[src/rtl/arb_request_stage.sv]
// arb_request_stage: two-channel request front-end (held requests, aged priority, hold timeout, release gap)
// Optional ARB_REQ_QUEUE_EN: one-deep pending request per channel, re-armed straight out of RELEASE.
module arb_request_stage #(
  parameter int AGE_CYCLES = 8,
  parameter int MAX_HOLD   = 16
) (
  input  logic       clk,
  input  logic       rst,
  input  logic       req_a,
  input  logic       done_a,
  input  logic [1:0] base_pa,
  input  logic       req_b,
  input  logic       done_b,
  input  logic [1:0] base_pb,
  input  logic       ga,
  input  logic       gb,
  output logic       ra,
  output logic       rb,
  output logic [1:0] PA,
  output logic [1:0] PB,
  output logic       own_a,
  output logic       own_b,
  output logic       timeout_a,
  output logic       timeout_b
);
  localparam int AW = AGE_CYCLES > 1 ? $clog2(AGE_CYCLES) : 1;
  localparam int HW = MAX_HOLD > 1 ? $clog2(MAX_HOLD) : 1;
  typedef enum logic [1:0] {IDLE, WAIT, OWN, RELEASE} state_t;
  logic       req_v[2], done_v[2], g_v[2];
  logic [1:0] base_v[2];
  logic       r_q[2], own_q[2], to_q[2];
  logic [1:0] p_q[2];
  assign req_v[0]  = req_a;
  assign req_v[1]  = req_b;
  assign done_v[0] = done_a;
  assign done_v[1] = done_b;
  assign g_v[0]    = ga;
  assign g_v[1]    = gb;
  assign base_v[0] = base_pa;
  assign base_v[1] = base_pb;
  assign ra        = r_q[0];
  assign rb        = r_q[1];
  assign PA        = p_q[0];
  assign PB        = p_q[1];
  assign own_a     = own_q[0];
  assign own_b     = own_q[1];
  assign timeout_a = to_q[0];
  assign timeout_b = to_q[1];
  for (genvar c = 0; c < 2; c++) begin : g_ch
    state_t        st, st_n;
    logic [AW-1:0] age, age_n;
    logic [HW-1:0] hold, hold_n;
    logic [1:0]    p_n;
    logic          to_n;
`ifdef ARB_REQ_QUEUE_EN
    logic          pend, pend_n;
`endif
    always_comb begin
      st_n   = st;
      age_n  = age;
      hold_n = hold;
      p_n    = p_q[c];
      to_n   = 1'b0;
`ifdef ARB_REQ_QUEUE_EN
      pend_n = pend | (req_v[c] && st != IDLE);
`endif
      case (st)
        IDLE:
          if (req_v[c]) begin
            st_n  = WAIT;
            p_n   = base_v[c];
            age_n = '0;
          end
        WAIT:
          if (done_v[c]) begin
            st_n = IDLE;
            p_n  = '0;
`ifdef ARB_REQ_QUEUE_EN
            pend_n = 1'b0;
`endif
          end else if (g_v[c]) begin
            st_n   = OWN;
            hold_n = '0;
          end else if (age == AW'(AGE_CYCLES - 1)) begin
            age_n = '0;
            p_n   = p_q[c] == 2'd3 ? 2'd3 : p_q[c] + 2'd1;
          end else begin
            age_n = age + 1'b1;
          end
        OWN:
          if (done_v[c] || hold == HW'(MAX_HOLD - 1)) begin
            st_n = RELEASE;
            p_n  = '0;
            to_n = ~done_v[c];
          end else begin
            hold_n = hold + 1'b1;
          end
        default: begin
          st_n = IDLE;
`ifdef ARB_REQ_QUEUE_EN
          // a req arriving during the release cycle itself is queued too
          if (pend_n) begin
            st_n   = WAIT;
            p_n    = base_v[c];
            age_n  = '0;
            pend_n = 1'b0;
          end
`endif
        end
      endcase
    end
    always_ff @(posedge clk) begin
      if (rst) begin
        st       <= IDLE;
        age      <= '0;
        hold     <= '0;
        p_q[c]   <= '0;
        r_q[c]   <= 1'b0;
        own_q[c] <= 1'b0;
        to_q[c]  <= 1'b0;
      end else begin
        st       <= st_n;
        age      <= age_n;
        hold     <= hold_n;
        p_q[c]   <= p_n;
        r_q[c]   <= st_n == WAIT || st_n == OWN;
        own_q[c] <= st_n == OWN;
        to_q[c]  <= to_n;
      end
    end
`ifdef ARB_REQ_QUEUE_EN
    always_ff @(posedge clk) pend <= rst ? 1'b0 : pend_n;
`endif
  end
endmodule

[config.mk]
export PLATFORM = asap7
export DESIGN_NAME = arb_request_stage
export DESIGN_NICKNAME = d
export VERILOG_FILES = /design/src/rtl/arb_request_stage.sv
export SDC_FILE = /design/constraint.sdc
export NUM_CORES = 1
export LEC_CHECK = 0
export ABC_AREA = 1
export ABC_CLOCK_PERIOD_IN_PS = 250
export BUFFER_PORTS_ARGS = -buffer_cell BUFx2_ASAP7_75t_R
export CORE_MARGIN = 1
export CORE_UTILIZATION = 25
export CORNER = TC
export DETAILED_ROUTE_END_ITERATION = 8
export GPL_ROUTABILITY_DRIVEN = 0
export PLACE_DENSITY_LB_ADDON = 0.05
export SLEW_MARGIN = 20
export SYNTH_ARGS = -nofsm -noshare
export SYNTH_HDL_FRONTEND = slang
export SYNTH_SLANG_ARGS = --single-unit
[constraint.sdc]
# times in ps, capacitances in fF
create_clock -name clk -period 250 [get_ports clk]
set_clock_uncertainty 5 [all_clocks]
set_input_delay 25 -clock clk [delete_from_list [all_inputs] [get_ports clk]]
set_output_delay 25 -clock clk [all_outputs]
set_load 5 [all_outputs]
==> flow_summary.toml, run 1 <==
[run_status]
outcome = "completed"

[logic_synthesis]
async_flop_share_pct = 0
avgSynthCellArea_sq_um = 0.1267
yosys_warnings = 1
ys_seq_area_share_pct = 32.54
synth_area_sq_um = 25.09
synth.most_common_cell = "DFFHQNx1"
ys_seq_elements = 28
synthFlopType = "DFFHQNx1"
synth_common_cells = "DFFHQNx1 (28), INVx1 (27), NAND2x1 (21)"
syn-num-nets = 210
synth_top_area_share_pct = 32.54
synth_area_leaders = "DFFHQNx1 (33%), AOI21x1 (8.4%), NAND2x1 (7.3%), NOR2x1 (7.0%), INVx1 (4.7%)"
ys_types = 31
syn_inst = 198
synth_top_cell_by_area = "DFFHQNx1"

[routing]
avgRoutedWirePerCell_um = 1.510
vias_per_cell = 5.201
drc = 0
firstDrtPassIters = 3
dr_total_vias = 1581
drt_first_iter_violations = 17
wl_um = 459
drtAntennaViolNets = 0

[final_layout]
area_delta_synth_final_pct = 18.30
num_antenna_cells = 0
fin_nets = 245
final.fill_count = 489
drive_gt1_share_pct = 34.48

[critical_path]
cpPeakStageDelay_ps = 71
reg2reg_setup_slack_ps = 14
start_kind = "flip-flop"
cp_slowest_cell = "DFFHQNx1"
cp.arrival_ps = 271
cp_max_fo = 4
cp-end-kind = "flip-flop"
path_cells = "NOR2x1 -> AOI21x1 -> NAND2x1 -> NAND3x2 -> AND2x4 -> NOR2x2"
worstSetupPathType = "flip-flop to flip-flop"
worstPathRequired_ps = 285

[hold_path]
hp-class = "primary input to flip-flop"

[sta]
hold_violations = 0
whs_ps = 3.749
rsz0062_at_grt = "no"
finalSetupTns_ps = 0
slew_headroom_pct = 65.59
period_share_pct = 94.23
maxSlewViolCount = 0
finalCriticalPeriod_ps = 235.6
fmax_ghz = 4.245
worst_slew_pin_slew_ps = 110.1
setup_violations = 0

[die]
placeableCoreArea_sq_um = 97.10
start_util_pct = 25.84
die_area_sq_um = 144.4
fp.dieH_um = 12.02
rows = 36
die_x_um = 12.02
ios = 22

[clock_tree]
clk_pin_slew_worst_paths_ps = 50
cts_sinks = 28
clk_latency_ps = 53
cts_tree = "built"
cts_made_buffers = 3
htree_levels = 1
cts.path.max_buffers = 2
ctsRootBufferMaster = "BUFx2"

[global_routing]
grt-ovfl-total = 0
grt_pass1_vias = 1563
grt_max_degree = 16
grt_pass1_wl_um = 741
grtUsageTotal_pct = 3.981

[power]
ir_drop_mv = 1.936
powerDensity_nw_per_um2 = 9583
p_leak_nw = 24.42

[run]
drv_cap = 0

[place]
io_buffer_count = 21
dp_hpwl_um = 363.4
layout make-up:
class                           count  area (sq um)  area share, %
Sequential cell                    28         8.194          27.60
Multi-Input combinational cell    131         14.68          49.46
Timing Repair Buffer               35         2.697          9.086
Clock buffer                        4        0.3353          1.130
Tap cell                           72         2.100          7.073
Inverter                           34         1.677          5.648
placed cells by master (no fill, tap or decap), drive strengths merged, types with 7 or more instances in the layout:
cell type  count
BUF           39
INV           34
DFFHQN        28
NOR2          26
NAND2         22
AOI21         18
AO21          13
OA21          10
OAI21          8
NAND3          7
metrics by stage:
| step | power, mW | area [sq um] | util, % | cells | worst slack, ps |
|---|---|---|---|---|---|
| global route | 0.2954 | 29.68 | 30.57 | 304 | 4.101 |
| global placement | 0.2293 | 28.77 | 29.62 | 293 | 15.40 |
| CTS | 0.2878 | 29.39 | 30.27 | 301 | 6.466 |
| detailed placement | 0.2286 | 28.77 | 29.62 | 293 | 13.70 |
| finish | 0.2845 | 29.68 | 30.57 | 304 | 14.42 |
| floorplan | 0.2142 | 25.09 | - | 198 | 13.59 |
sequential cells by signal, summed over array words and instances (netlist names):
name and cells:
g_ch.hold 8, own_q 2, g_ch.st 4, p_q 4, to_q 2, g_ch.age 6, r_q 2
report_power, final:
| group | total, mW | switching, mW | internal, mW |
|---|---|---|---|
| Sequential | 0.144 | 0.00495 | 0.139 |
| Clock | 0.0612 | 0.0414 | 0.0198 |
| Combinational | 0.0789 | 0.0476 | 0.0313 |
| Total | 0.284 | 0.0939 | 0.191 |
repair_timing:
item / 4_1_cts / 5_1_grt
hold endpoints to repair: 4 / 0
setup buffers: 0 / 3
endpoints found under the setup margin: 0 / 1
hold buffers: 4 / 0
gates resized for setup: 0 / 2
routing by layer:
layer  routed length (um)  up-vias  share of wire, %  global-route usage [%]
M3                    227       42                49                   8.118
M5                     12        0               2.6                   1.178
M4                     18       16               3.9                   1.195
M6                      0        0                 0                       0
M1                      -      695                 -                       -
M7                      0        -                 0                       0
M2                    200      828                44                   8.845
logic make-up (layout without fill, tap and decap cells):
kind of cell           count (synthesis)  after routing  synth area share, %
AND/OR/NAND/NOR                       74             74                33.06
flip-flops                            28             28                32.54
AO/OA/AOI/OAI                         53             53                22.84
buffers and inverters                 39             73                8.948
XOR/XNOR                               4              4                2.615
worst paths after layout:
| kind | endpoint | from | cells after the start |
|---|---|---|---|
| worst min-delay path | p_q[1][1] | base_pb[1] | 4 |
| worst min register to register | g_ch[1].hold[3] | g_ch[1].hold[3] | 1 |
| worst max-delay path | p_q[1][1] | g_ch[1].hold[1] | 6 |
| worst max register to register | p_q[1][1] | g_ch[1].hold[1] | 6 |
critical path: cells and delay by family, from the launching register on:
family	cells	cell delay, ps
DFF	1	71
and+or+nand+nor	5	119
AOI/OAI and AO/OA	1	26
Note: power is estimated with default switching activity, not from simulation.
==> inputs of run 2 (changes only) <==
--- a/config.mk
+++ b/config.mk
@@ -5,7 +5,6 @@
 export SDC_FILE = /design/constraint.sdc
 export NUM_CORES = 1
 export LEC_CHECK = 0
-export ABC_AREA = 1
 export ABC_CLOCK_PERIOD_IN_PS = 250
 export BUFFER_PORTS_ARGS = -buffer_cell BUFx2_ASAP7_75t_R
 export CORE_MARGIN = 1
==> flow_summary.toml, run 2 <==
[power]
pwr-share-seq_pct = 54.8
p_int_mw = 0.1805
fin_total_pwr_mw = 0.2630
p_comb_share_pct = 23.4
switching_share_pct = 31.37
ir_drop_mv = 1.830
powerDensity_nw_per_um2 = 9460
power.switching_mw = 0.08251
p_leak_nw = 24.19
clkPwrFrac_pct = 21.8

[critical_path]
path_cells = "INVx4 -> AND4x2 -> AND5x1 -> AO221x1"
worst-path-stages = 4
cp_slowest_cell = "DFFHQNx1"
reg2reg_to = "g_ch[1].hold[2]"
cp-end-kind = "flip-flop"
cp_num_buf_inv = 1
cpPeakStageDelay_ps = 89
critPathLaunch = "g_ch[1].st[1]"
worstSetupPathType = "flip-flop to flip-flop"
reg2reg_setup_slack_ps = 18
reg2reg_depth = 4
rr_startpoint = "g_ch[1].st[1]"
path_delay_family = "flip-flops"
cp.arrival_ps = 269
cp_max_fo = 7
start_kind = "flip-flop"
worstPathRequired_ps = 287
crit_end = "g_ch[1].hold[2]"

[logic_synthesis]
synth_common_cells = "INVx1 (37), DFFHQNx1 (28), NOR2x1 (14)"
synth_compound_area_share_pct = 28.00
synthXorXnorAreaFrac_pct = 0
ys_seq_elements = 28
synth_area_sq_um = 23.23
synth_comb_area_leader = "compound AO/OA/AOI/OAI gates"
synth_area_leaders = "DFFHQNx1 (35%), INVx1 (7.0%), NOR2x1 (5.3%), OA21x2 (5.3%), OA211x2 (5.0%)"
avgSynthCellArea_sq_um = 0.1185
syn_inst = 196
async_flop_share_pct = 0
synth_top_cell_by_area = "DFFHQNx1"
ys_types = 31
synth.most_common_cell = "INVx1"
yosys_warnings = 1
syn-num-nets = 208
yosys.area_share.adder_pct = 0
ys_seq_area_share_pct = 35.15
synth_simple_gate_area_share_pct = 26.37
synthFlopType = "DFFHQNx1"
synth_top_area_share_pct = 35.15

[global_routing]
grt_max_degree = 17
grtUsageTotal_pct = 4.312
grt_pass1_vias = 1644
grt-ovfl-total = 0
grt_pass1_wl_um = 767

[final_layout]
drive_gt1_share_pct = 34.50
num_antenna_cells = 0
largest_register = "g_ch.hold"
final_common_cell = "INVx1"
fin_cells = 299
reg.largest.list = "g_ch.hold: 8 flops, g_ch.age: 6 flops"
largest_reg_flops = 8
fin_nets = 242
final.fill_count = 427
final_cell_mix = "INVx1 (37), DFFHQNx1 (28), BUFx2 (27)"
area_delta_synth_final_pct = 19.71

[routing]
firstDrtPassIters = 3
vias_per_cell = 6.127
dr_total_vias = 1832
drc = 0
wl_m3_um = 215
avgRoutedWirePerCell_um = 1.572
wl_m2_um = 199
drtAntennaViolNets = 0
wl_um = 470
drt_first_iter_violations = 33
wl_m4_um = 35

[sta]
whs_ps = 4.861
maxSlewViolCount = 0
fmax_ghz = 4.318
rsz0062_at_grt = "no"
worst_slew_pin_slew_ps = 75.88
slew_headroom_pct = 76.29
setup_violations = 0
period_share_pct = 92.64
finalSetupTns_ps = 0
hold_violations = 0
finalCriticalPeriod_ps = 231.6

[clock_tree]
cts_sinks = 28
cts_setup_buffers = 0
htree_levels = 1
cts_tree = "built"
cts_made_buffers = 3
clk_latency_ps = 54
ctsRootBufferMaster = "BUFx2"
clk_pin_slew_worst_paths_ps = 51
cts.path.max_buffers = 2

[hold_path]
hp-class = "primary input to flip-flop"

[place]
io_buffer_count = 21
dp_hpwl_um = 360.9
placed_cells = 292

[die]
placeableCoreArea_sq_um = 90.83
fp.dieH_um = 11.64
die_area_sq_um = 135.4
start_util_pct = 25.57
rows = 35
die_x_um = 11.64
ios = 22

[run_status]
outcome = "completed"

[run]
drv_cap = 0
-- run 2: cell count changes in the layout (fill, tap and decap cells not counted), sizes merged, moves of 5 or more --
cell	delta
AND4	+7
AOI21	-11
NAND2	-13
OAI21	-8
NOR2	-12
NOR3	-5
INV	+5
OA211	+9
OR4	+8
NAND3	-6
-- run 2: power groups by stage --
stage | Sequential [mW] | Combinational [mW] | Clock (mW)
2_1_floorplan | 0.149 | 0.0471 | 0
3_3_place_gp | 0.150 | 0.0614 | 0
3_5_place_dp | 0.150 | 0.0611 | 0
4_1_cts | 0.144 | 0.0621 | 0.0598
5_1_grt | 0.145 | 0.0647 | 0.0629
6_report | 0.144 | 0.0616 | 0.0573
-- run 2: worst min-delay path by stage --
stage               endpoint  slack (ps)  cells after the start   start
global placement     to_q[1]          54                      3  done_b
global route          r_q[1]           2                      3     rst
floorplan            to_q[1]          27                      2  done_b
CTS                   r_q[1]           3                      3     rst
finish                r_q[1]           5                      3     rst
detailed placement   to_q[1]          53                      3  done_b
-- run 2: worst reg2reg max path, delay by kind of cell, from the launching register on --
| family | cells | stage delay, ps |
|---|---|---|
| buffers and inverters | 1 | 15 |
| AO/OA/AOI/OAI | 1 | 21 |
| flip-flops | 1 | 89 |
| AND/OR/NAND/NOR | 2 | 90 |
-- run 2: area by class of cell --
cell class / count / area (sq um) / share of cell area, %
Sequential cell: 28 / 8.165 / 29.37
Clock buffer: 3 / 0.2187 / 0.7866
Tap cell: 70 / 2.041 / 7.341
Inverter: 38 / 1.706 / 6.135
Multi-Input combinational cell: 121 / 12.63 / 45.41
Clock inverter: 1 / 0.07290 / 0.2622
Timing Repair Buffer: 38 / 2.974 / 10.70
-- run 2: logic make-up after synthesis --
kind of cell / after synthesis
compound gates: 57
buf+inv: 47
flops: 28
simple gates: 64
-- run 2: stage by stage --
step           util [%]  area, sq um  setup WS, ps
2_1_floorplan         -        23.23         15.92
3_3_place_gp      30.05        27.29         21.83
3_5_place_dp      30.05        27.29         19.62
4_1_cts           30.61        27.80         17.20
5_1_grt           30.61        27.80         9.394
6_report          30.61        27.80         18.40
-- run 2: timing repair --
item	CTS	global route
resized for setup	0	0
hold buffers	3	0
hold endpoints to repair	2	0
-- run 2: layer usage --
metal | up-vias | track usage [%] | share of wire, %
M1 | 752 | - | -
M2 | 958 | 9.851 | 42
M3 | 104 | 8.396 | 46
M4 | 18 | 1.242 | 7.4
M5 | 0 | 1.530 | 4.3
M6 | 0 | 0 | 0
M7 | - | 0 | 0
==> inputs of run 3 (changes only) <==
--- a/config.mk
+++ b/config.mk
@@ -8,7 +8,7 @@
 export ABC_CLOCK_PERIOD_IN_PS = 250
 export BUFFER_PORTS_ARGS = -buffer_cell BUFx2_ASAP7_75t_R
 export CORE_MARGIN = 1
-export CORE_UTILIZATION = 25
+export CORE_UTILIZATION = 55
 export CORNER = TC
 export DETAILED_ROUTE_END_ITERATION = 8
 export GPL_ROUTABILITY_DRIVEN = 0
==> flow_summary.toml, run 3 (same netlist as run 2, synthesis figures left out) <==
[critical_path]
worstSetupPathType = "flip-flop to flip-flop"
cp_slowest_cell = "DFFHQNx1"
cp.arrival_ps = 272
path_cells = "OR4x1 -> AND4x2 -> NOR2x1 -> AO221x1"
path_delay_family = "simple AND/OR/NAND/NOR gates"
cp_num_buf_inv = 0
start_kind = "flip-flop"
cp-end-kind = "flip-flop"
cp_max_fo = 6
cpPeakStageDelay_ps = 69
worstPathRequired_ps = 289

[die]
rows = 23
placeableCoreArea_sq_um = 39.91
start_util_pct = 58.20
fp.dieH_um = 8.498
die_x_um = 8.498
die_area_sq_um = 72.22
ios = 22

[final_layout]
num_antenna_cells = 0
drive_gt1_share_pct = 34.21
final.fill_count = 228
largest_register = "g_ch.hold"
final_common_cell = "INVx1"
area_delta_synth_final_pct = 16.51
final_cell_mix = "INVx1 (37), DFFHQNx1 (28), BUFx2 (27)"
fin_nets = 241
fin_util_pct = 67.81
largest_reg_flops = 8
reg.largest.list = "g_ch.hold: 8 flops, g_ch.age: 6 flops"

[power]
p_leak_nw = 24.15
powerDensity_nw_per_um2 = 9763
ir_drop_mv = 3.593

[run_status]
outcome = "completed"

[global_routing]
grt_busiest_layer = "M3"
grt-ovfl-total = 0
gr-usage-m2_pct = 14.78
grt_pass1_wl_um = 710
use_m4_pct = 1.965
grt_pass1_vias = 1765
grtUsageTotal_pct = 7.675
grt.m3_usage_pct = 17.86
grt_max_degree = 19

[clock_tree]
cts_made_buffers = 3
clk_pin_slew_worst_paths_ps = 47
htree_levels = 1
cts.path.max_buffers = 2
cts_tree = "built"
hold_buffers = 3
ctsResizeCount = 0
cts_sinks = 28
cts_setup_buffers = 0
ctsRootBufferMaster = "BUFx2"
clk_latency_ps = 52

[routing]
wl_m3_um = 228
vias_per_cell = 6.704
drtAntennaViolNets = 0
wl_m2_um = 148
drt_first_iter_violations = 28
avgRoutedWirePerCell_um = 1.536
drc = 0
wl_um = 421
firstDrtPassIters = 2
dr_total_vias = 1837
wl_m4_um = 29

[place]
dp_hpwl_um = 335.2
io_buffer_count = 21

[sta]
whs_ps = 3.624
period_share_pct = 93.10
maxSlewViolCount = 0
fmax_ghz = 4.296
finalSetupTns_ps = 0
rsz0062_at_grt = "no"
finalCriticalPeriod_ps = 232.8
slew_headroom_pct = 81.58
worst_slew_pin_slew_ps = 58.95
setup_violations = 0
hold_violations = 0

[hold_path]
hp-class = "primary input to flip-flop"

[run]
drv_cap = 0
[run 3: worst paths after layout]
path                        start         endpoint  slack (ps)  cells past startpoint
setup reg to reg  g_ch[1].hold[1]  g_ch[1].hold[2]          17                      4
setup / recovery  g_ch[1].hold[1]  g_ch[1].hold[2]          17                      4
hold / removal             done_b          to_q[1]           4                      4
hold reg to reg   g_ch[1].hold[0]  g_ch[1].hold[0]          65                      1
[run 3: routing by layer]
layer	part of all wire, %	vias to the layer above
M1	-	750
M2	35	985
M3	54	86
M4	6.9	16
M5	3.6	0
M6	0	0
M7	0	-
[run 3: worst register-to-register path, delay by kind of cell (launching register included)]
family,cells,stage delay (ps)
DFF,1,69
AOI/OAI and AO/OA,1,37
and+or+nand+nor,3,115
[run 3: power breakdown]
group	switching, mW	internal (mW)	total (mW)
clock network	0.0396	0.0198	0.0594
registers	0.00482	0.139	0.144
logic	0.0341	0.0268	0.0610
total	0.0786	0.186	0.264
[run 3: stage by stage]
step           power [mW]  setup WS, ps  instances  cell area, sq um
2_1_floorplan      0.1964         15.92        196             23.23
3_3_place_gp       0.2093         25.04        267             26.51
3_5_place_dp       0.2103         20.14        267             26.51
4_1_cts            0.2656         19.68        274             27.06
5_1_grt            0.2722         13.24        274             27.06
6_report           0.2642         17.24        274             27.06
[run 3: layout make-up]
class                      count  area, sq um  share of cell area [%]
multi-input combinational    121        12.63                   46.66
sequential                    28        8.165                   30.17
timing repair buffer          37        2.887                   10.67
inverter                      38        1.706                   6.304
tap                           46        1.341                   4.957
clock buffer                   4       0.3353                   1.239
